===== src/rtl/drum_pkg.sv =====
// Shared constants and helpers for the drum game lane/scoring engine.
package drum_pkg;

    localparam int MULT_T1 = 8;
    localparam int MULT_T2 = 16;
    localparam int MULT_T3 = 24;
    localparam int PTS_HIT = 10;

    function automatic logic [2:0] mult_of(input logic [7:0] c);
        logic [2:0] m;
        unique case (1'b1)
            (c < 8'(MULT_T1)): m = 3'd1;
            (c >= 8'(MULT_T1) && c < 8'(MULT_T2)): m = 3'd2;
            (c >= 8'(MULT_T2) && c < 8'(MULT_T3)): m = 3'd3;
            default: m = 3'd4;
        endcase
        return m;
    endfunction

endpackage


===== src/rtl/lane_shift.sv =====
// One scrolling note column: hit-window search and clear, shift on step,
// and the escape flag for a note falling out of the bottom slot.
module lane_shift #(
    parameter int DEPTH   = 16,
    parameter int HIT_WIN = 2
) (
    input  logic             clk,
    input  logic             reset,
    input  logic             active,
    input  logic             strike,
    input  logic             step,
    input  logic             spawn,
    output logic [DEPTH-1:0] bits,
    output logic             hit,
    output logic             escape
);

    logic [DEPTH-1:0] clr_mask;
    logic [DEPTH-1:0] kept;
    logic             found;

    // lowest note in the window is the one with the largest slot index
    always_comb begin
        clr_mask = '0;
        found    = 1'b0;
        for (int s = DEPTH - 1; s >= DEPTH - HIT_WIN; s--) begin
            if (bits[s] && !found) begin
                clr_mask[s] = 1'b1;
                found       = 1'b1;
            end
        end
    end

    assign hit    = active & strike & found;
    assign kept   = hit ? (bits & ~clr_mask) : bits;
    assign escape = active & step & kept[DEPTH-1];

    always_ff @(posedge clk) begin
        if (reset) begin
            bits <= '0;
        end else if (active) begin
            if (step) begin
                bits <= {kept[DEPTH-2:0], spawn};
            end else begin
                bits <= kept;
            end
        end
    end

endmodule


===== src/rtl/lane_hit_judge.sv =====
// Note-lane engine and hit judge: pad edge detect, per-lane judging,
// score with saturation, combo multiplier and lives bookkeeping.
module lane_hit_judge
    import drum_pkg::*;
#(
    parameter int N_LANES   = 4,
    parameter int DEPTH     = 16,
    parameter int HIT_WIN   = 2,
    parameter int SCORE_W   = 14,
    parameter int SCORE_MAX = 9999,
    parameter int LIVES     = 8
) (
    input  logic                       clk,
    input  logic                       reset,
    input  logic                       enable,
    input  logic                       step,
    input  logic [N_LANES-1:0]         spawn_row,
    input  logic [N_LANES-1:0]         pad,
    output logic [N_LANES*DEPTH-1:0]   lane_bits,
    output logic [SCORE_W-1:0]         score,
    output logic [7:0]                 combo,
    output logic [2:0]                 mult,
    output logic [$clog2(LIVES+1)-1:0] lives,
    output logic                       game_over,
    output logic [N_LANES-1:0]         hit_pulse,
    output logic [N_LANES-1:0]         miss_pulse
);

    localparam int LW = $clog2(LIVES + 1);

    logic               active;
    logic [N_LANES-1:0] pad_q;
    logic [N_LANES-1:0] strike;
    logic [N_LANES-1:0] hits;
    logic [N_LANES-1:0] escs;
    logic [N_LANES-1:0] misses;

    assign active = enable & ~game_over;
    assign strike = pad & ~pad_q;

    for (genvar l = 0; l < N_LANES; l++) begin : g_lane
        lane_shift #(
            .DEPTH  (DEPTH),
            .HIT_WIN(HIT_WIN)
        ) u_lane (
            .clk   (clk),
            .reset (reset),
            .active(active),
            .strike(strike[l]),
            .step  (step),
            .spawn (spawn_row[l]),
            .bits  (lane_bits[l*DEPTH +: DEPTH]),
            .hit   (hits[l]),
            .escape(escs[l])
        );
    end

    // a strike that found nothing in the window is a bad strike
    assign misses = (strike & ~hits & {N_LANES{active}}) | escs;

    logic [31:0]        n_hit;
    logic [31:0]        n_esc;
    logic [31:0]        gain;
    logic [31:0]        sum_s;
    logic [31:0]        combo_sum;
    logic [SCORE_W-1:0] score_n;
    logic [7:0]         combo_n;
    logic [LW-1:0]      lives_n;

    always_comb begin
        n_hit = '0;
        n_esc = '0;
        for (int l = 0; l < N_LANES; l++) begin
            n_hit = n_hit + 32'(hits[l]);
            n_esc = n_esc + 32'(escs[l]);
        end
        gain      = 32'(PTS_HIT) * n_hit * 32'(mult);
        sum_s     = 32'(score) + gain;
        score_n   = (sum_s > 32'(SCORE_MAX)) ? SCORE_W'(SCORE_MAX)
                                             : SCORE_W'(sum_s);
        combo_sum = 32'(combo) + n_hit;
        if (|misses) begin
            combo_n = '0;
        end else if (combo_sum > 32'd255) begin
            combo_n = 8'hff;
        end else begin
            combo_n = 8'(combo_sum);
        end
        lives_n = (32'(lives) > n_esc) ? (lives - LW'(n_esc)) : '0;
    end

    always_ff @(posedge clk) begin
        if (reset) begin
            pad_q      <= '0;
            score      <= '0;
            combo      <= '0;
            mult       <= 3'd1;
            lives      <= LW'(LIVES);
            game_over  <= 1'b0;
            hit_pulse  <= '0;
            miss_pulse <= '0;
        end else begin
            pad_q      <= pad;
            hit_pulse  <= hits;
            miss_pulse <= misses;
            if (active) begin
                score <= score_n;
                combo <= combo_n;
                mult  <= mult_of(combo_n);
                lives <= lives_n;
                if (lives_n == '0) begin
                    game_over <= 1'b1;
                end
            end
        end
    end

endmodule

===== config.mk =====
export PLATFORM = asap7
export DESIGN_NAME = lane_hit_judge
export DESIGN_NICKNAME = d
export VERILOG_FILES = /design/src/rtl/drum_pkg.sv /design/src/rtl/lane_shift.sv /design/src/rtl/lane_hit_judge.sv
export SDC_FILE = /design/constraint.sdc
export NUM_CORES = 1
export LEC_CHECK = 0
export ABC_AREA = 1
export BUFFER_PORTS_ARGS = -buffer_cell BUFx4_ASAP7_75t_R
export CAP_MARGIN = 25
export CORE_AREA = 1 1 18.3 18.5
export CORNER = WC
export CTS_CLUSTER_DIAMETER = 20
export DETAILED_ROUTE_END_ITERATION = 8
export DIE_AREA = 0 0 19.3 19.5
export HOLD_SLACK_MARGIN = 6.0
export MAX_ROUTING_LAYER = M5
export SYNTH_ARGS = -nofsm -noshare
export SYNTH_HDL_FRONTEND = slang
export SYNTH_SLANG_ARGS = --single-unit
export TNS_END_PERCENT = 20

===== constraint.sdc =====
# times in ps, capacitances in fF
create_clock -name clk -period 1220 [get_ports clk]
set_clock_uncertainty 15 [all_clocks]
set_input_delay 61 -clock clk [delete_from_list [all_inputs] [get_ports clk]]
set_output_delay 61 -clock clk [all_outputs]
set_load 10 [all_outputs]

==> flow_metrics.env, run 1 <==
export IMPL_status="finished clean"
export IMPL_start_util_pct=29.5
export IMPL_hold_path_depth=3
export IMPL_gr_total_overflow=0
export IMPL_areaGrowthSynthToFinish_pct=23.7
export IMPL_rr_startpoint="game_over"
export IMPL_cap_violations=0
export IMPL_cts_root_buf="BUFx4"
export IMPL_ant_nets=0
export IMPL_setup_viol=0
export IMPL_grt_pass1_vias=5845
export IMPL_period_needed_ps=1170
export IMPL_finalMaxSlewViolations=0
export IMPL_pre_cts_slack_ps=-14.7
export IMPL_portBuffers=113
export IMPL_tns_ps=0
export IMPL_drc=0
export IMPL_numCtsBuffers=9
export IMPL_cts_tree="done"
export IMPL_place_gp_congestion=0.579
export IMPL_power_uw=185
export IMPL_r2r_cells=29
export IMPL_syn_cell_area_um2=87.8
export IMPL_setup_worst_path_start="game_over"
export IMPL_std_cell_rows=64
export IMPL_fill_cells=1479
export IMPL_cp_slowest_stage_delay_ps=103
export IMPL_clk_insertion_delay_late_ps=104
export IMPL_setup_worst_path_start_class="flop"
export IMPL_synth_seq_cells=106
export IMPL_synthTopCellsByCount="INVx1, OA21x2, DFFHQNx1, AND2x2, NOR2x1"
export IMPL_grt_total_usage_pct=8.04
export IMPL_grt_pass1_wl_um=2960
export IMPL_synth_top_area_share_pct=35.2
export IMPL_cp_slowest_cell="DFFHQNx1"
export IMPL_die_h_um=19.5
export IMPL_ys_seq_area_share_pct=35.2
export IMPL_yosys_warnings=1
export IMPL_ys_flop_type="DFFHQNx1"
export IMPL_worstMarginPinSlew_ps=241
export IMPL_finalCritPeriodShare_pct=95.9
export IMPL_core_region_area_um2=298
export IMPL_cp_max_fo=6
export IMPL_clk_pin_slew_worst_paths_ps=59
export IMPL_pin_count=114
export IMPL_arrival_ps=1236
export IMPL_hold_violations=0
export IMPL_diodes=0
export IMPL_grt_max_degree=58
export IMPL_cts_htree_levels=3
export IMPL_min_path_type="in2reg"
export IMPL_drtIter0Drc=73
export IMPL_syn_nets=756
export IMPL_drt_wl_total_um=1900
export IMPL_dr_total_vias=6307
export IMPL_setup_slack_ps=50.2
export IMPL_async_reset_ff_share_pct=0
export IMPL_yosys_area_top_type="DFFHQNx1"
export IMPL_p_per_area_nw_per_um2=1710
export IMPL_post_drt_via_cell_ratio=6.20
export IMPL_cp_required_ps=1286
export IMPL_layout_drive_gt1_share_pct=48.0
export IMPL_clock_path_buffers=2
export IMPL_critPathCaptureType="flop"
export IMPL_critical_path_class="reg2reg"
export IMPL_leakage_nw=1640
export IMPL_cpMostUsedCell="NOR2x2"
export IMPL_worstHoldStart="reset"
export IMPL_peakVddDrop_v=0.000470
export IMPL_final_net_count=906
export IMPL_first_pass_iters=3
export IMPL_fmax_mhz=855
export IMPL_cts_sinks=106
export IMPL_syn_inst=734
export IMPL_synth_area_per_cell_um2=0.120
export IMPL_ys_top_cells_by_area="DFFHQNx1, OA21x2, INVx1"
export IMPL_die_width_um=19.3
export IMPL_die_area_um2=376
export IMPL_slew_headroom_pct=24.8
export IMPL_hpwl_um=1440
export IMPL_wl_per_cell_um=1.86
export IMPL_yosysUniqueCellTypes=28
export IMPL_yosysMostFrequentCell="INVx1"
-- flip-flops by register name (all words and copies together), names as in the netlist --
| name | flops |
|---|---|
| combo | 8 |
| g_lane.u_lane.bits | 64 |
| game_over | 1 |
| hit_pulse | 4 |
| lives | 4 |
| miss_pulse | 4 |
| mult | 3 |
| pad_q | 4 |
| score | 14 |
-- final timing paths --
| kind | slack, ps | end |
|---|---|---|
| max | 50 | score[7] |
| min | 9 | score[11] |
| max reg2reg | 50 | score[7] |
| min reg2reg | 71 | score[0] |
-- layer usage --
metal,wire length (um),GRT usage (%)
M6,0,-
M3,891,11.9
M5,43,1.17
M7,0,-
M2,769,14.1
M4,191,3.11
-- worst max-delay path, delay by kind of cell, from the launching register on --
family,cells,cell delay [ps]
xor+xnor,1,79
compound gates,8,264
simple gates,11,352
buf+inv,7,173
fa+ha+maj,2,153
flops,1,103
-- cells by family after synthesis --
group,Yosys count,synth area share [%]
and+or+nand+nor,163,18.7
xor gates and xnor gates,21,3.84
AOI/OAI and AO/OA,245,29.4
DFF,106,35.2
adders and majority gates,10,2.33
buffers and inverters,189,10.6
-- per-stage QoR --
stage / util (%) / hold WS (ps) / area [um2] / instances
after global placement: 34.4 / 73.4 / 102 / 960
after floorplan: - / 54.1 / 88.3 / 734
after detailed placement: 34.4 / 72.5 / 102 / 960
after global routing: 36.5 / 6.43 / 109 / 1017
final: 36.5 / 9.44 / 109 / 1017
after CTS: 35.9 / 7.02 / 107 / 997
-- layout by cell type, fill, tap and decap left out, types with 28 or more instances in the layout --
cell type	n
OA21x2	141
AO21x1	32
BUFx4	122
DFFHQNx1	106
AOI21x1	30
AND2x2	42
BUFx2	55
INVx1	145
OAI21x1	28
NOR2x1	38
-- repair_timing --
| action | in CTS | in global routing |
|---|---|---|
| endpoints found under the setup margin | 7 | 11 |
| hold buffers | 19 | 0 |
| pin swaps | 2 | 17 |
| cloned | 0 | 0 |
| hold endpoints to repair | 17 | 0 |
| setup buffers | 2 | 20 |
| gates resized for setup | 0 | 6 |
-- power breakdown --
| part | internal [mW] | leakage, nW | switching, mW |
|---|---|---|---|
| combinational | 0.0175 | 1320 | 0.0288 |
| clock | 0.0156 | 34.7 | 0.0346 |
| sequential | 0.0855 | 285 | 0.00157 |
-- cell type report --
class | instances | area, um2 | share of cell area (%)
clock inverters | 7 | 1.91 | 1.76
flip-flops and latches | 106 | 30.9 | 28.5
clock buffers | 9 | 0.919 | 0.846
inverters | 158 | 7.26 | 6.69
repair buffers | 170 | 15.7 | 14.5
well taps | 128 | 3.73 | 3.44
multi-input cells | 439 | 48.1 | 44.3
Power figures use the tool's default switching activity.
==> inputs of run 2 (changes only) <==
CELL_PAD_IN_SITES_DETAIL_PLACEMENT = 0   (was not set)
CELL_PAD_IN_SITES_GLOBAL_PLACEMENT = 1   (was not set)
PLACE_DENSITY_LB_ADDON = 0.1   (was not set)
==> flow_metrics.env, run 2 (synthesized netlist as in run 1, its figures left out) <==
export IMPL_timing_rr_end="score[7]"
export IMPL_cts_tree="done"
export IMPL_std_cell_rows=64
export IMPL_cp_slowest_stage_delay_ps=101
export IMPL_p_int_uw=124
export IMPL_cp_required_ps=1285
export IMPL_comb_power_share_pct=25.6
export IMPL_grt_max_degree=62
export IMPL_die_area_um2=376
export IMPL_ant_nets=0
export IMPL_worstMarginPinSlew_ps=255
export IMPL_numCtsBuffers=9
export IMPL_r2r_cells=29
export IMPL_power_uw=187
export IMPL_layout_common_cells="INVx1, OA21x2, BUFx4, DFFHQNx1, BUFx2"
export IMPL_setup_worst_path_start_class="flop"
export IMPL_pre_cts_slack_ps=-47.6
export IMPL_dr_total_vias=6235
export IMPL_arrival_ps=1234
export IMPL_critPathCapture="score[7]"
export IMPL_areaGrowthSynthToFinish_pct=22.7
export IMPL_tns_ps=0
export IMPL_setup_worst_path_start="game_over"
export IMPL_grt_pass1_wl_um=3110
export IMPL_first_pass_iters=4
export IMPL_pin_count=114
export IMPL_cts_sinks=106
export IMPL_grt_total_usage_pct=8.52
export IMPL_drt_wl_total_um=1990
export IMPL_critical_path_class="reg2reg"
export IMPL_path_depth=29
export IMPL_fill_cells=1490
export IMPL_period_needed_ps=1169
export IMPL_clock_path_buffers=2
export IMPL_min_path_type="in2reg"
export IMPL_seqPwrFrac_pct=46.7
export IMPL_setup_viol=0
export IMPL_peakVddDrop_v=0.000470
export IMPL_cts_root_buf="BUFx4"
export IMPL_leakage_nw=1620
export IMPL_wl_per_cell_um=1.98
export IMPL_core_region_area_um2=298
export IMPL_critPathCaptureType="flop"
export IMPL_gr_total_overflow=0
export IMPL_slew_headroom_pct=20.2
export IMPL_cts_htree_levels=3
export IMPL_fmax_mhz=856
export IMPL_diodes=0
export IMPL_clock_power_share_pct=27.6
export IMPL_place_gp_congestion=0.590
export IMPL_hpwl_um=1480
export IMPL_setup_slack_ps=51.2
export IMPL_drtIter0Drc=97
export IMPL_largest_register="g_lane.u_lane.bits"
export IMPL_clk_pin_slew_worst_paths_ps=53
export IMPL_cp_slowest_cell="DFFHQNx1"
export IMPL_swShare_pct=32.8
export IMPL_grt_pass1_vias=6060
export IMPL_die_h_um=19.5
export IMPL_clk_insertion_delay_late_ps=103
export IMPL_start_util_pct=29.5
export IMPL_finalCritPeriodShare_pct=95.8
export IMPL_finalMaxSlewViolations=0
export IMPL_cp_max_fo=6
export IMPL_place_area_um2=103
export IMPL_drc=0
export IMPL_final_net_count=898
export IMPL_rr_startpoint="game_over"
export IMPL_layout_drive_gt1_share_pct=47.0
export IMPL_hold_violations=0
export IMPL_critical_path_top_delay_family="simple AND/OR/NAND/NOR gates"
export IMPL_largest_reg_flops=64
export IMPL_stdcell_area_um2=108
export IMPL_layout_commonest_cell="INVx1"
export IMPL_post_drt_via_cell_ratio=6.18
export IMPL_p_per_area_nw_per_um2=1730
export IMPL_reg2reg_slack_ps=51
export IMPL_utilization_pct=36.2
export IMPL_status="finished clean"
export IMPL_p_sw_uw=61.3
export IMPL_top_regs="g_lane.u_lane.bits: 64 flops, score: 14 flops, combo: 8 flops"
export IMPL_portBuffers=113
export IMPL_critPathBufInv=8
export IMPL_cap_violations=0
export IMPL_die_width_um=19.3
[run 2: final cells by class]
type                            count  area (um2)  area share (%)
Clock inverter                      5        1.18            1.10
Tap cell                          128        3.73            3.47
Timing Repair Buffer              162        15.2            14.1
Sequential cell                   106        30.9            28.7
Clock buffer                       11        1.47            1.37
Multi-Input combinational cell    439        47.9            44.5
Inverter                          158        7.22            6.70
[run 2: worst min-delay path by stage]
| stage | from | endpoint | cells after the start |
|---|---|---|---|
| finish | reset | score[11] | 3 |
| global route | reset | score[11] | 3 |
| CTS | spawn_row[1] | g_lane[1].u_lane.bits[0] | 3 |
| detailed placement | score[0] | score[0] | 1 |
| global placement | score[0] | score[0] | 1 |
| floorplan | pad[0] | pad_q[0] | 2 |
[run 2: power groups by stage]
stage	clock network [mW]	registers, mW	logic (mW)
final	0.0516	0.0872	0.0479
after global placement	0	0.0907	0.0473
after global routing	0.0555	0.0875	0.0500
after floorplan	0	0.0906	0.0367
after detailed placement	0	0.0907	0.0473
after CTS	0.0531	0.0873	0.0482
[run 2: what timing repair did]
action | in CTS | in global routing
pin swaps | 1 | 9
hold endpoints to repair | 15 | 2
setup endpoints to repair | 11 | 11
hold buffers | 16 | 2
gates resized for setup | 0 | 1
setup buffers | 2 | 10
[run 2: layer usage]
metal	routed length [um]	part of all wire [%]	track usage (%)	up-vias
M7	0	0	-	-
M6	0	0	-	0
M5	57	2.9	1.70	0
M4	151	7.6	2.63	62
M3	924	46	12.5	216
M2	860	43	15.2	3375
M1	-	-	-	2582
[run 2: worst min-delay path, stage by stage]
cell and delay (ps):
BUFx2 19, BUFx4 53, AOI21x1 20
[run 2: metrics by stage]
stage / hold WS, ps / cells
floorplan: 54.1 / 734
global placement: 71.3 / 963
detailed placement: 72.1 / 963
CTS: 7.54 / 997
global route: 8.00 / 1009
finish: 11.1 / 1009
